===== config.mk =====
export PLATFORM = asap7
export DESIGN_NAME = signal_conditioner
export DESIGN_NICKNAME = d
export VERILOG_FILES = /design/src/rtl/signal_conditioner.sv
export SDC_FILE = /design/constraint.sdc
export NUM_CORES = 1
export LEC_CHECK = 0
export BUFFER_PORTS_ARGS = -buffer_cell BUFx4_ASAP7_75t_R
export CAP_MARGIN = 20
export CORE_MARGIN = 1
export CORE_UTILIZATION = 45
export CORNER = TC
export DETAILED_ROUTE_END_ITERATION = 10
export GPL_ROUTABILITY_DRIVEN = 0
export GPL_TIMING_DRIVEN = 1
export PLACE_DENSITY = 0.65
export SLEW_MARGIN = 20
export SYNTH_ARGS = -nofsm -noshare
export SYNTH_HDL_FRONTEND = slang
export SYNTH_SLANG_ARGS = --single-unit

===== constraint.sdc =====
# times in ps, capacitances in fF
create_clock -name clk -period 540 [get_ports clk]
set_input_delay 0 -clock clk [delete_from_list [all_inputs] [get_ports clk]]
set_output_delay 0 -clock clk [all_outputs]
set_load 2 [all_outputs]

===== src/rtl/signal_conditioner.sv =====
// Input front-end: 2-FF synchroniser, glitch filter, edge pulse generator and stall (idle) detector.
// Latency: s sampled at edge k, held stable -> s_clean/pulse change at edge k+1+FILT_LEN.
// Backpressure: none; free-running strobes, no handshake.
//
// Ports:
//   clk       system clock, rising edge
//   rst       asynchronous active-high reset
//   s         raw asynchronous input
//   edge_sel  00 rising, 01 falling, 10 both, 11 none
//   s_clean   synchronised, filtered level
//   pulse     one-cycle strobe per accepted edge matching edge_sel
//   glitch    one-cycle strobe when a pending level change is abandoned
//   idle      high while no transition has been accepted for >= TIMEOUT cycles
//   edge_cnt  saturating pulse count (only when EDGE_CNT_EN is defined)
//
// Optional feature macro: EDGE_CNT_EN (adds the edge_cnt port and counter).
module signal_conditioner #(
    parameter int FILT_LEN = 4,
    parameter int FILT_W   = 3,
    parameter int TIMEOUT  = 100_000_000,
    parameter int TO_W     = 27
) (
    input  logic        clk,
    input  logic        rst,
    input  logic        s,
    input  logic [1:0]  edge_sel,
    output logic        s_clean,
    output logic        pulse,
    output logic        glitch,
    output logic        idle
`ifdef EDGE_CNT_EN
    ,
    output logic [15:0] edge_cnt
`endif
);

    logic              ff1;
    logic              ff2;
    logic [FILT_W-1:0] fcnt;
    logic [TO_W-1:0]   to_cnt;
    logic              accept;
    logic              edge_match;

    // A new level is taken once it has been seen on ff2 for FILT_LEN consecutive edges.
    assign accept = (ff2 != s_clean) && (fcnt == FILT_W'(FILT_LEN - 1));

    // ff2 is the level about to be accepted, so it tells rise (1) from fall (0).
    always_comb begin
        edge_match = 1'b0;
        case (edge_sel)
            2'b00:   edge_match = ff2;
            2'b01:   edge_match = ~ff2;
            2'b10:   edge_match = 1'b1;
            default: edge_match = 1'b0;
        endcase
    end

    always_ff @(posedge clk or posedge rst) begin
        if (rst) begin
            ff1     <= 1'b0;
            ff2     <= 1'b0;
            s_clean <= 1'b0;
            fcnt    <= '0;
            pulse   <= 1'b0;
            glitch  <= 1'b0;
            idle    <= 1'b0;
            to_cnt  <= '0;
        end else begin
            ff1 <= s;
            ff2 <= ff1;

            if (ff2 != s_clean) begin
                glitch <= 1'b0;
                if (accept) begin
                    s_clean <= ff2;
                    fcnt    <= '0;
                end else begin
                    fcnt <= fcnt + 1'b1;
                end
            end else if (fcnt != '0) begin
                // Input fell back to the current level before the filter finished.
                fcnt   <= '0;
                glitch <= 1'b1;
            end else begin
                glitch <= 1'b0;
            end

            pulse <= accept && edge_match;

            // idle tracks the counter's next value so it rises in the same cycle
            // the counter reaches TIMEOUT; an accept always wins.
            if (accept) begin
                to_cnt <= '0;
                idle   <= 1'b0;
            end else if (to_cnt != TO_W'(TIMEOUT)) begin
                to_cnt <= to_cnt + 1'b1;
                idle   <= ((to_cnt + 1'b1) == TO_W'(TIMEOUT));
            end else begin
                idle <= 1'b1;
            end
        end
    end

`ifdef EDGE_CNT_EN
    always_ff @(posedge clk or posedge rst) begin
        if (rst) begin
            edge_cnt <= '0;
        end else if (pulse && (edge_cnt != 16'hFFFF)) begin
            edge_cnt <= edge_cnt + 16'd1;
        end
    end
`endif

endmodule


* After elaboration in Yosys (flattened, before gate mapping) *
Index checks and enable logic that the tools add are counted.

storage, ports and cells
  register bits = 36
  bits in latches = 0
  memory bits (writable) = 0
  memory bits (read-only) = 0
  input port bits = 5
  output and inout port bits = 4
  memories kept = 0

cells by class
  $add $sub $neg = 2
  multiply operators = 0
  divide/modulo/power cells = 0
  magnitude comparators = 0
  equal/unequal tests = 6
  shift operators = 0
  mux-type cells = 10
  bitwise logic cells = 1
  reductions and logical operators = 7

operators with widths
  cell                   number
  $mux 27                2
  $add 27x1->27 const B  1
  $eq 27x27->1 const B   1
  $ne 27x27->1 const B   1
  $mux 3                 3
  $mux 1                 4
  $reduce_bool 2->1      2
  $add 3x1->3 const B    1
  $eq 3x2->1 const B     1
  $pmux 1 s3             1
  $reduce_bool 3->1      1
  $eq 2x1->1 const B     1
  $eq 2x2->1 const B     1
  $logic_and 1x1->1      2
  $logic_not 2->1        1
  $reduce_and 2->1       1
  $ne 1x1->1             1
  $not 1->1              1

* Logic depth before layout (Yosys ltp) *
Gate-level depths: netlist of the first run.

  depth in word-level cells = 4
  depth in mapped cells = 8
  depth with buffers taken out = 6

* Worst setup path before layout of the first run *
Ideal clock, no wire load.

  path type = register to register
  start = register to_cnt[0]
  end = register idle
  data arrival time = 352.2 ps
  setup slack = 179.1 ps
  stages on the path, launching flop included = 9
  buffers on the path = 2
  clock period less this slack = 360.9 ps
  path through = DFFASRHQNx1 -> OR4x1 -> BUFx6f -> OR4x1 -> OR5x1 -> OA211x2 -> BUFx6f -> AND4x1 -> AO32x1

on the way
  cells in the longest elaborated chain, start to end = 4
  elaborated cells on any way between the ends = 5
  those cells by class = 1 x add/sub; 2 x eq/ne; 2 x mux

ends and longest elaborated chain
  element                 RTL line  source
  start, declared         40        logic [TO_W-1:0] to_cnt;
  start signal, assigned  96        to_cnt <= to_cnt + 1'b1;
  $add 27x1->27           97        idle <= ((to_cnt + 1'b1) == TO_W'(TIMEOUT));
  $eq 27x27->1            97
  $mux 1 *                95        end else if (to_cnt != TO_W'(TIMEOUT)) begin
  $mux 1 *                92        if (accept) begin
  end signal, assigned    97
  end, declared           30        output logic idle

Mark *: on every way between the ends. The rest lies on a longest branch, timed or not.
A chain may end at the register's enable or synchronous reset.

* Worst setup path after layout of the first run *
Ends and elaborated chain as after synthesis.

==> metrics.json, run 1 <==
{
  "run_status": {
    "status": "finished, final reports clean"
  },
  "sta": {
    "worst-slew-pin-transition_ps": 105.2,
    "worst_slew_margin_rel": 0.6712,
    "post-route-worst-setup-slack_ps": 155.2,
    "tns_ps": 0,
    "finalCritPeriodShare": 0.7126,
    "slew_viol_final": 0,
    "period_minus_slack_ps": 384.8,
    "grt_setup_unrepaired": "no",
    "fmax_ghz": 2.599,
    "timing.final.hold_violations": 0,
    "finClkSkew_ps": 6.285,
    "finalSetupViolations": 0
  },
  "setup_path": {
    "critPathRequiredTime_ps": 575,
    "startpoint": "to_cnt[0]$_DFFE_PP0P_",
    "critical_path.endpoint": "idle$_DFF_PP0_",
    "delay_of_the_slowest_critical_path_stage_ps": 84,
    "reg2reg_slack_ps": 155,
    "critical_path.reg2reg.endpoint": "idle$_DFF_PP0_",
    "worst_path_arrival_time_ps": 420,
    "r2r.worst_path.cells": 6,
    "cp-start-kind": "register",
    "worstPathCellList": "OR4x1 > OR4x1 > OR3x1 > XOR2x2 > AND5x1 > AO32x1",
    "regToRegStartpoint": "to_cnt[0]$_DFFE_PP0P_",
    "critical_path_class": "register to register",
    "critPathMaxFanout": 9,
    "worst_setup_path_end_kind": "register",
    "critical_path.most_common_cell": "OR4x1_ASAP7_75t_R",
    "worst_path_max_delay_cell": "DFFASRHQNx1_ASAP7_75t_R"
  },
  "yosys": {
    "mean_post_synth_cell_area_um2": 0.1553,
    "synth_xor_xnor_area_share": 0.06760,
    "cell_area_after_synthesis_um2": 26.10,
    "adder_and_majority_gate_portion_of_the_synthesized_area": 0,
    "netlist.area_leader.share": 0.5229,
    "yosys_register_bits": 36,
    "synth_simple_gate_area_share": 0.2855,
    "synth.distinct_cells": 24,
    "synth_sequential_area_ratio": 0.5229,
    "synth_comb_area_leader": "simple AND/OR/NAND/NOR gates",
    "synthCells": 168,
    "synth_area_leaders": "DFFASRHQNx1_ASAP7_75t_R (52%), AND3x1_ASAP7_75t_R (6.0%), XOR2x2_ASAP7_75t_R (4.9%)",
    "synth_compound_area_frac": 0.06872,
    "ys_async_sr_fraction": 1.000,
    "synth-main-ff-cell": "DFFASRHQNx1_ASAP7_75t_R",
    "yosysWarnings": 1,
    "synthDominantAreaCellType": "DFFASRHQNx1_ASAP7_75t_R"
  },
  "route": {
    "drc": 0,
    "route.vias.total": 1667,
    "dr.first_iter.drc_count": 45,
    "postRouteWirelength_um": 420,
    "route.antenna.remaining_nets": 0,
    "drtPass1Iterations": 4,
    "route.detailed.vias_per_inst": 6.040,
    "post_drt_wl_per_cell_um": 1.522
  },
  "cts": {
    "cts_tree": "done",
    "postCtsSetupBuffers": 0,
    "clk_pin_slew_worst_paths_ps": 35,
    "cts.sink_count": 36,
    "htree_num_levels": 2,
    "insertion_delay_to_the_later_sink_of_the_worst_skew_pair_ps": 53,
    "ctsLongestPathBuffers": 2,
    "tritoncts.num_buffers": 5,
    "cts_root_buffer": "BUFx2_ASAP7_75t_R"
  },
  "finish": {
    "layout.area.seq_um2": 13.65,
    "layout.cells.most_common_list": "DFFASRHQNx1_ASAP7_75t_R (36), TIEHIx1_ASAP7_75t_R (36), AND3x1_ASAP7_75t_R (18)",
    "nets": 226,
    "final_design_area_no_fill_um2": 30.82,
    "area_delta_synth_final_pct": 18.10,
    "post_route_cells_drive_above_1_share": 0.2703,
    "nFillCells": 300,
    "n_antenna_cell": 0,
    "stdcell_count": 276,
    "multiInputGateArea_um2": 11.01
  },
  "floorplanning": {
    "ios": 9,
    "floorplan.die.width_um": 9.615,
    "die_area_um2": 92.45,
    "die_h_um": 9.615,
    "cell_row_count": 27,
    "initial_utilization": 0.4735,
    "core_um2": 55.11
  },
  "power_and_ir_drop": {
    "total_leakage_power_nw": 20.39,
    "vdd_ir_drop_max_mv": 1.051,
    "power.density_cell_area_nw_per_um2": 6124,
    "power_mw": 0.1888
  },
  "global_route": {
    "grt.total_usage": 0.06129,
    "grt_pass1_wl_um": 707,
    "grt_overflow": 0,
    "grt_max_degree": 37,
    "first_global_vias": 1527
  },
  "placement": {
    "place.detailed.hpwl_um": 306.2,
    "dpl_cell_area_um2": 29.45,
    "dp_worst_setup_slack_ps": 159.0,
    "dp.cells": 259,
    "io_buffers": 8
  },
  "job": {
    "max-cap-violations": 0
  },
  "worst_hold_path": {
    "hold_path.class": "primary input to asynchronous set/reset pin"
  }
}
==> worst min path at each step <==
stage	to	slack, ps	depth (start not counted)
final	fcnt[1]$_DFFE_PP0P_	3	4
after global placement	ff1$_DFF_PP0_	12	1
after CTS	pulse$_DFF_PP0_	3	5
after global routing	pulse$_DFF_PP0_	0.7	5
after detailed placement	ff1$_DFF_PP0_	13	1
after floorplan	ff1$_DFF_PP0_	-10	0
==> registers in the layout (all words and copies together), names as in the netlist <==
name and flops:
to_cnt 27, fcnt 3, ff1 1, ff2 1
glitch 1, idle 1, pulse 1, s_clean 1
==> cell families after synthesis <==
family | count (synthesis)
xor+xnor | 11
flops | 36
compound gates | 16
buf+inv | 24
other cells | 1
simple gates | 80
==> power by group <==
part	total, mW	internal (mW)	leakage (nW)	switching (mW)
Combinational	0.0552	0.0312	14.1	0.0240
Clock	0.0455	0.0197	0.793	0.0258
Sequential	0.0880	0.0728	5.49	0.0152
==> per-layer routing <==
| layer | global-route usage | wire length [um] |
|---|---|---|
| M5 | 0.01858 | 13 |
| M7 | 0 | 0 |
| M6 | 0 | 0 |
| M3 | 0.1179 | 208 |
| M2 | 0.1452 | 164 |
| M4 | 0.01870 | 34 |
==> per-stage QoR <==
step / hold WS (ps) / util
after floorplan: -10.38 / -
after global placement: 12.49 / 0.5344
after detailed placement: 12.58 / 0.5344
after CTS: 2.881 / 0.5593
after global routing: 0.7115 / 0.5593
final: 2.796 / 0.5593
==> cells in the mapped netlist (2+ instances only) <==
master,n
AND5x1_ASAP7_75t_R,4
OR3x1_ASAP7_75t_R,9
AND4x1_ASAP7_75t_R,4
AO21x1_ASAP7_75t_R,2
BUFx2_ASAP7_75t_R,5
OR4x1_ASAP7_75t_R,8
DFFASRHQNx1_ASAP7_75t_R,36
XOR2x2_ASAP7_75t_R,8
NOR2x1_ASAP7_75t_R,6
OR2x2_ASAP7_75t_R,6
OA211x2_ASAP7_75t_R,3
AND3x1_ASAP7_75t_R,18
OR5x1_ASAP7_75t_R,2
NAND2x1_ASAP7_75t_R,9
AND2x2_ASAP7_75t_R,12
XNOR2x2_ASAP7_75t_R,3
BUFx6f_ASAP7_75t_R,2
INVx1_ASAP7_75t_R,17
OAI21x1_ASAP7_75t_R,9
==> critical path, delay by kind of cell (launching register included) <==
family / cells / cell delay (ps)
AND/OR/NAND/NOR: 4 / 218
flip-flops: 1 / 84
XOR/XNOR: 1 / 38
AO/OA/AOI/OAI: 1 / 26
==> area by class of cell <==
| cell class | instances | share of cell area |
|---|---|---|
| repair buffers | 18 | 0.05061 |
| well taps | 54 | 0.05109 |
| tie cells | 36 | 0.05109 |
| flip-flops and latches | 36 | 0.4428 |
| multi-input cells | 107 | 0.3571 |
| clock inverters | 1 | 0.002365 |
| clock buffers | 7 | 0.02081 |
| inverters | 17 | 0.02412 |
==> timing repair <==
item	in CTS	in global routing
resized for setup	0	0
hold endpoints to repair	38	0
hold buffers	9	0
Power figures use the tool's default switching activity.
==> inputs of run 2 (changes only) <==
- PLACE_DENSITY: 0.65 -> 0.67
- clock period: 540 -> 340 ps (I/O delays scaled with it)
==> run 2 against run 1 <==
  * Sequential power is 48% higher
  * Combinational power is 120% higher
  * Via count is 8.8% higher
  * Critical path depth stayed put
  * Utilization is 4.1 points higher
  * Non-clock buffer count is 26 higher
  * Clock skew is 0.51 ps lower
  * Critical path type unchanged
==> metrics.json, run 2 (same netlist as run 1, synthesis figures left out) <==
{
  "cts": {
    "tritoncts.num_buffers": {"value": 5, "change": "unchanged"},
    "insertion_delay_to_the_later_sink_of_the_worst_skew_pair": {"value": 53, "unit": "ps", "change": "about the same"},
    "cts_resized": {"value": 0, "change": "unchanged"},
    "htree_num_levels": {"value": 2, "change": "unchanged"},
    "ctsLongestPathBuffers": {"value": 2, "change": "unchanged"},
    "cts_tree": "done",
    "cts_root_buffer": "BUFx2_ASAP7_75t_R",
    "cts.sink_count": {"value": 36, "change": "unchanged"},
    "clk_pin_slew_worst_paths": {"value": 36, "unit": "ps", "change": "about the same"}
  },
  "sta": {
    "period_minus_slack": {"value": 329.5, "unit": "ps", "change": "-55.25 ps"},
    "worst-slew-pin-transition": {"value": 184.9, "unit": "ps", "change": "+79.74 ps"},
    "fmax": {"value": 3.035, "unit": "GHz", "change": "+17%"},
    "slew_viol_final": {"value": 0, "change": "unchanged"},
    "finalCritPeriodShare": {"value": 0.9692, "change": "+0.2567"},
    "worst_slew_margin_rel": {"value": 0.4221, "change": "-0.2492"},
    "post-route-worst-setup-slack": {"value": 10.47, "unit": "ps", "change": "-144.8 ps"},
    "finalSetupViolations": {"value": 0, "change": "unchanged"},
    "timing.final.hold_violations": {"value": 0, "change": "unchanged"},
    "finClkSkew": {"value": 5.773, "unit": "ps", "change": "-0.5122 ps"},
    "grt_setup_unrepaired": "no",
    "tns": {"value": 0, "unit": "ps", "change": "unchanged"}
  },
  "worst_hold_path": {
    "hold_path.class": "primary input to register",
    "min_to": "pulse$_DFF_PP0_",
    "min_delay_path_depth": 5,
    "worst_hold_startpoint": "edge_sel[1]"
  },
  "setup_path": {
    "regToRegStartpoint": "to_cnt[0]$_DFFE_PP0P_",
    "critical_path_class": "register to register",
    "cp-start-kind": "register",
    "r2r.worst_path.cells": {"value": 6, "change": "unchanged"},
    "reg2reg_slack": {"value": 10, "unit": "ps", "change": "-145 ps"},
    "critPathRequiredTime": {"value": 377, "unit": "ps", "change": "-198 ps"},
    "critical_path.reg2reg.endpoint": "idle$_DFF_PP0_",
    "worst_setup_path_end_kind": "register",
    "worst_path_arrival_time": {"value": 367, "unit": "ps", "change": "-53 ps"},
    "critPathMaxFanout": {"value": 5, "change": "-4"}
  },
  "power_and_ir_drop": {
    "combinationalPowerShare": {"value": 0.377, "change": "+0.084"},
    "p_int": {"value": 0.2139, "unit": "mW", "change": "+73%"},
    "power.density_cell_area": {"value": 9854, "unit": "nW/um^2", "change": "+61%"},
    "seq_power_share": {"value": 0.399, "change": "-0.067"},
    "power_switching_share": {"value": 0.3441, "change": "-0.0003956"},
    "vdd_ir_drop_max": {"value": 2.005, "unit": "mV", "change": "+91%"},
    "total_leakage_power": {"value": 25.07, "unit": "nW", "change": "+23%"},
    "share_clk_of_total_power": {"value": 0.225, "change": "-0.016"},
    "total_switching_power": {"value": 0.1122, "unit": "mW", "change": "+73%"},
    "power": {"value": 0.3261, "unit": "mW", "change": "+73%"}
  },
  "route": {
    "route.vias.total": {"value": 1814, "change": "+8.8%"},
    "post_drt_wl_per_cell": {"value": 1.599, "unit": "um", "change": "+5.1%"},
    "drc": {"value": 0, "change": "unchanged"},
    "dr.first_iter.drc_count": {"value": 28, "change": "-38%"},
    "drtPass1Iterations": {"value": 4, "change": "unchanged"},
    "m4_wirelength": {"value": 34, "unit": "um", "change": "unchanged"},
    "route.detailed.vias_per_inst": {"value": 6.007, "change": "-0.55%"},
    "wl_m2": {"value": 172, "unit": "um", "change": "+4.9%"},
    "dr_wl_m3": {"value": 262, "unit": "um", "change": "+26%"},
    "route.antenna.remaining_nets": {"value": 0, "change": "unchanged"},
    "postRouteWirelength": {"value": 483, "unit": "um", "change": "+15%"}
  },
  "finish": {
    "post_route_cells_drive_above_1_share": {"value": 0.3468, "change": "+0.07650"},
    "area_delta_synth_final_pct": 26.82,
    "layout_top_registers": "to_cnt x27, fcnt x3",
    "max_flop_register": "to_cnt",
    "n_antenna_cell": {"value": 0, "change": "unchanged"},
    "nFillCells": {"value": 298, "change": "-0.67%"},
    "nets": {"value": 252, "change": "+12%"},
    "largest_register_ffs": {"value": 27, "change": "unchanged"},
    "layout.cells.most_common_list": "DFFASRHQNx1_ASAP7_75t_R (36), TIEHIx1_ASAP7_75t_R (36), BUFx3_ASAP7_75t_R (27)"
  },
  "floorplanning": {
    "die_area": {"value": 92.45, "unit": "um^2", "change": "unchanged"},
    "die_h": {"value": 9.615, "unit": "um", "change": "unchanged"},
    "initial_utilization": {"value": 0.4735, "change": "unchanged"},
    "cell_row_count": {"value": 27, "change": "unchanged"},
    "floorplan.die.width": {"value": 9.615, "unit": "um", "change": "unchanged"},
    "core": {"value": 55.11, "unit": "um^2", "change": "unchanged"},
    "ios": {"value": 9, "change": "unchanged"}
  },
  "global_route": {
    "grt_max_degree": {"value": 22, "change": "-41%"},
    "grt_overflow": {"value": 0, "change": "unchanged"},
    "grt_pass1_wl": {"value": 821, "unit": "um", "change": "+16%"},
    "first_global_vias": {"value": 1791, "change": "+17%"},
    "grt.total_usage": {"value": 0.07110, "change": "+0.009815"}
  },
  "job": {
    "max-cap-violations": {"value": 0, "change": "unchanged"}
  },
  "placement": {
    "io_buffers": {"value": 8, "change": "unchanged"},
    "place.detailed.hpwl": {"value": 361.1, "unit": "um", "change": "+18%"},
    "dp_worst_setup_slack": {"value": 12.99, "unit": "ps", "change": "-146.1 ps"}
  },
  "run_status": {
    "status": "finished, final reports clean"
  }
}
run 2: routing by layer:
metal  global-route usage  share of wire  vias to the layer above
M5                0.01858          0.029                        0
M1                      -              -                      693
M3                 0.1572           0.54                       99
M6                      0              0                        0
M7                      0              0                        -
M2                 0.1496           0.36                     1005
M4                0.01825          0.070                       17
run 2: worst max-delay path, cell delays in order, from the launching register on:
cell and delay, ps:
DFFASRHQNx1_ASAP7_75t_R 68, OR4x1_ASAP7_75t_R 56, OR4x1_ASAP7_75t_R 50, OR3x1_ASAP7_75t_R 37
XOR2x2_ASAP7_75t_R 37, AND5x1_ASAP7_75t_R 39, AO32x1_ASAP7_75t_R 25
run 2: worst max path at each step:
stage                          startpoint             end  slack [ps]  cells after the start
floorplan           to_cnt[0]$_DFFE_PP0P_  idle$_DFF_PP0_         -20                      8
global placement    to_cnt[5]$_DFFE_PP0P_  idle$_DFF_PP0_          19                      6
detailed placement  to_cnt[3]$_DFFE_PP0P_  idle$_DFF_PP0_          13                      6
CTS                 to_cnt[3]$_DFFE_PP0P_  idle$_DFF_PP0_           9                      6
global route        to_cnt[0]$_DFFE_PP0P_  idle$_DFF_PP0_           4                      6
finish              to_cnt[0]$_DFFE_PP0P_  idle$_DFF_PP0_          10                      6
run 2: stage by stage:
stage / util / cell area, um^2 / hold slack [ps] / std cells
final: 0.6005 / 33.10 / 5.575 / 302
after floorplan: - / 27.63 / -10.38 / 203
after detailed placement: 0.5741 / 31.64 / 12.62 / 284
after CTS: 0.5989 / 33.01 / 3.053 / 301
after global routing: 0.6005 / 33.10 / 3.042 / 302
after global placement: 0.5741 / 31.64 / 12.62 / 284
run 2: power by group through the flow:
stage               combinational [mW]  clock [mW]  sequential, mW
floorplan                       0.0768           0           0.139
global placement                 0.116           0           0.132
detailed placement               0.120           0           0.133
CTS                              0.122      0.0743           0.130
global route                     0.127      0.0775           0.131
finish                           0.123      0.0733           0.130
run 2: repair_timing:
item	4_1_cts	5_1_grt
setup buffers	0	1
hold buffers	9	0
endpoints found under the setup margin	0	1
endpoints found under the hold margin	22	0
run 2: final cells by class:
type / count / area, um^2 / share of cell area
tap: 54 / 1.575 / 0.04758
multi-input combinational: 107 / 11.01 / 0.3326
inverter: 17 / 0.7436 / 0.02247
sequential: 36 / 13.65 / 0.4123
timing repair buffer: 44 / 3.835 / 0.1159
clock buffer: 7 / 0.6415 / 0.01938
clock inverter: 1 / 0.07290 / 0.002203
tie: 36 / 1.575 / 0.04758
==> inputs of run 3 (changes only) <==
- BUFFER_PORTS_ARGS: -buffer_cell BUFx4_ASAP7_75t_R -> -buffer_cell BUFx2_ASAP7_75t_R
- REMOVE_ABC_BUFFERS: not set -> 1
==> run 3 against run 2 <==
  * Setup slack worse by 1.3 ps
  * Maximum frequency down 0.40%
  * Clock-buffer cell count unchanged
  * Combinational power about the same
  * Global-route usage down 0.085 points
  * Via count down 0.11%
  * Power down 1.6%
  * Sequential share of layout area up 0.11 points
  * Final cell count up 0.66%
  * Register-to-register slack about the same
  * Non-clock buffer count up 2
==> metrics.json, run 3 (same netlist as run 1, synthesis figures left out) <==
{
  "route": {
    "route.antenna.remaining_nets": {"value": 0, "change": "unchanged"},
    "dr_wl_m3": {"value": 266, "unit": "um", "change": "+1.5%"},
    "wl_m2": {"value": 171, "unit": "um", "change": "-0.58%"},
    "dr.first_iter.drc_count": {"value": 20, "change": "-29%"},
    "postRouteWirelength": {"value": 476, "unit": "um", "change": "-1.4%"},
    "route.detailed.vias_per_inst": {"value": 5.961, "change": "-0.77%"},
    "post_drt_wl_per_cell": {"value": 1.566, "unit": "um", "change": "-2.1%"},
    "drc": {"value": 0, "change": "unchanged"},
    "m4_wirelength": {"value": 27, "unit": "um", "change": "-21%"},
    "drtPass1Iterations": {"value": 4, "change": "unchanged"},
    "route.vias.total": {"value": 1812, "change": "-0.11%"},
    "highest-signal-layer": "M5"
  },
  "setup_path": {
    "worstPathCellList": "OR4x2 > OR4x1 > OR3x1 > XOR2x2 > AND5x1 > AO32x1",
    "worst_path_max_delay_cell": "DFFASRHQNx1_ASAP7_75t_R",
    "cp-start-kind": "register",
    "worst_setup_path_end_kind": "register",
    "cp.buffers_inverters": {"value": 0, "change": "unchanged"},
    "worst_path_arrival_time": {"value": 366, "unit": "ps", "change": "about the same"},
    "critPathRequiredTime": {"value": 375, "unit": "ps", "change": "-2 ps"},
    "critical_path_class": "register to register",
    "delay_of_the_slowest_critical_path_stage": {"value": 68, "unit": "ps", "change": "about the same"},
    "reg2reg_slack": {"value": 9, "unit": "ps", "change": "about the same"},
    "critPathMaxFanout": {"value": 5, "change": "unchanged"},
    "timing.critical_path.max_delay_family": "simple AND/OR/NAND/NOR gates"
  },
  "sta": {
    "worst-slew-pin-transition": {"value": 116.5, "unit": "ps", "change": "-68.40 ps"},
    "finalSetupViolations": {"value": 0, "change": "unchanged"},
    "post-route-worst-setup-slack": {"value": 9.142, "unit": "ps", "change": "-1.327 ps"},
    "finalCritPeriodShare": {"value": 0.9731, "change": "+0.003904"},
    "finClkSkew": {"value": 5.806, "unit": "ps", "change": "+0.03312 ps"},
    "worst_slew_margin_rel": {"value": 0.6358, "change": "+0.2138"},
    "grt_setup_unrepaired": "no",
    "fmax": {"value": 3.022, "unit": "GHz", "change": "-0.40%"},
    "timing.final.hold_violations": {"value": 0, "change": "unchanged"},
    "period_minus_slack": {"value": 330.9, "unit": "ps", "change": "+1.327 ps"},
    "slew_viol_final": {"value": 0, "change": "unchanged"},
    "worst_hold_slack": {"value": 1.773, "unit": "ps", "change": "-3.802 ps"}
  },
  "finish": {
    "layout_top_registers": "to_cnt x27, fcnt x3",
    "largest_register_ffs": {"value": 27, "change": "unchanged"},
    "stdcell_count": {"value": 304, "change": "+0.66%"},
    "post-route-util": {"value": 0.5989, "change": "-0.001587"},
    "post_route_cells_drive_above_1_share": {"value": 0.3520, "change": "+0.005226"},
    "n_antenna_cell": {"value": 0, "change": "unchanged"},
    "layout.cells.most_common_list": "DFFASRHQNx1_ASAP7_75t_R (36), TIEHIx1_ASAP7_75t_R (36), BUFx3_ASAP7_75t_R (27)",
    "max_flop_register": "to_cnt",
    "nFillCells": {"value": 303, "change": "+1.7%"},
    "nets": {"value": 254, "change": "+0.79%"},
    "area_delta_synth_final_pct": 26.48
  },
  "power_and_ir_drop": {
    "power.density_cell_area": {"value": 9727, "unit": "nW/um^2", "change": "-1.3%"},
    "vdd_ir_drop_max": {"value": 1.952, "unit": "mV", "change": "-2.6%"},
    "total_leakage_power": {"value": 24.69, "unit": "nW", "change": "-1.5%"}
  },
  "run_status": {
    "status": "finished, final reports clean"
  },
  "floorplanning": {
    "ios": {"value": 9, "change": "unchanged"},
    "die_h": {"value": 9.615, "unit": "um", "change": "unchanged"},
    "floorplan.die.width": {"value": 9.615, "unit": "um", "change": "unchanged"},
    "cell_row_count": {"value": 27, "change": "unchanged"},
    "die_area": {"value": 92.45, "unit": "um^2", "change": "unchanged"},
    "core": {"value": 55.11, "unit": "um^2", "change": "unchanged"},
    "initial_utilization": {"value": 0.4735, "change": "unchanged"}
  },
  "global_route": {
    "grt.total_usage": {"value": 0.07025, "change": "-0.0008471"},
    "first_global_vias": {"value": 1767, "change": "-1.3%"},
    "grt_max_degree": {"value": 24, "change": "+9.1%"},
    "grt_pass1_wl": {"value": 805, "unit": "um", "change": "-1.9%"},
    "grt_overflow": {"value": 0, "change": "unchanged"}
  },
  "worst_hold_path": {
    "hold_path.class": "primary input to asynchronous set/reset pin"
  },
  "cts": {
    "cts.sink_count": {"value": 36, "change": "unchanged"},
    "ctsLongestPathBuffers": {"value": 2, "change": "unchanged"},
    "cts_tree": "done",
    "cts_root_buffer": "BUFx2_ASAP7_75t_R",
    "insertion_delay_to_the_later_sink_of_the_worst_skew_pair": {"value": 53, "unit": "ps", "change": "about the same"},
    "tritoncts.num_buffers": {"value": 5, "change": "unchanged"},
    "htree_num_levels": {"value": 2, "change": "unchanged"},
    "cts_resized": {"value": 0, "change": "unchanged"},
    "clk_pin_slew_worst_paths": {"value": 33, "unit": "ps", "change": "-3 ps"}
  },
  "placement": {
    "io_buffers": {"value": 8, "change": "unchanged"},
    "dp.cells": {"value": 284, "change": "unchanged"},
    "place.detailed.hpwl": {"value": 367.6, "unit": "um", "change": "+1.8%"},
    "dp_worst_setup_slack": {"value": 9.876, "unit": "ps", "change": "-3.115 ps"}
  },
  "job": {
    "max-cap-violations": {"value": 0, "change": "unchanged"}
  }
}
## run 3: cell type report
| cell class | instances | area [um^2] | area share |
|---|---|---|---|
| Inverter | 17 | 0.7436 | 0.02253 |
| Sequential cell | 36 | 13.65 | 0.4134 |
| Timing Repair Buffer | 46 | 3.747 | 0.1135 |
| Multi-Input combinational cell | 107 | 11.01 | 0.3335 |
| Clock inverter | 1 | 0.07290 | 0.002208 |
| Tie cell | 36 | 1.575 | 0.04770 |
| Clock buffer | 7 | 0.6415 | 0.01943 |
| Tap cell | 54 | 1.575 | 0.04770 |
## run 3: where the power goes
part	internal (mW)	switching, mW
clock network	0.0313	0.0410
logic	0.0649	0.0546
registers	0.115	0.0137
## run 3: metal layers
layer / vias up / track usage
M1: 697 / -
M2: 1038 / 0.1441
M3: 64 / 0.1565
M4: 13 / 0.02099
M5: 0 / 0.01810
M6: 0 / 0
M7: - / 0
## run 3: worst paths after layout
check,startpoint,end,cells after the start
setup / recovery,to_cnt[7]$_DFFE_PP0P_,idle$_DFF_PP0_,6
hold / removal,rst,to_cnt[7]$_DFFE_PP0P_,4
setup reg to reg,to_cnt[7]$_DFFE_PP0P_,idle$_DFF_PP0_,6
hold reg to reg,ff1$_DFF_PP0_,ff2$_DFF_PP0_,1
max in group asynchronous,rst,to_cnt[13]$_DFFE_PP0P_,5
min in group clk,s,ff1$_DFF_PP0_,5
## run 3: through the flow
| stage | power, mW | setup TNS [ps] | area, um^2 |
|---|---|---|---|
| after detailed placement | 0.2490 | 0 | 31.41 |
| after global placement | 0.2462 | 0 | 31.41 |
| after global routing | 0.3318 | 0 | 33.01 |
| final | 0.3211 | 0 | 33.01 |
| after floorplan | 0.2123 | -18.29 | 26.97 |
| after CTS | 0.3225 | 0 | 32.92 |
## run 3: what timing repair did
item / 4_1_cts / 5_1_grt
endpoints found under the hold margin: 15 / 0
setup buffers: 0 / 1
hold buffers: 11 / 0
endpoints found under the setup margin: 0 / 1
## run 3: worst reg2reg max path: cells and delay by family (launching register included)
family | cells | stage delay, ps
compound gates | 1 | 25
xor+xnor | 1 | 37
flops | 1 | 68
simple gates | 4 | 183
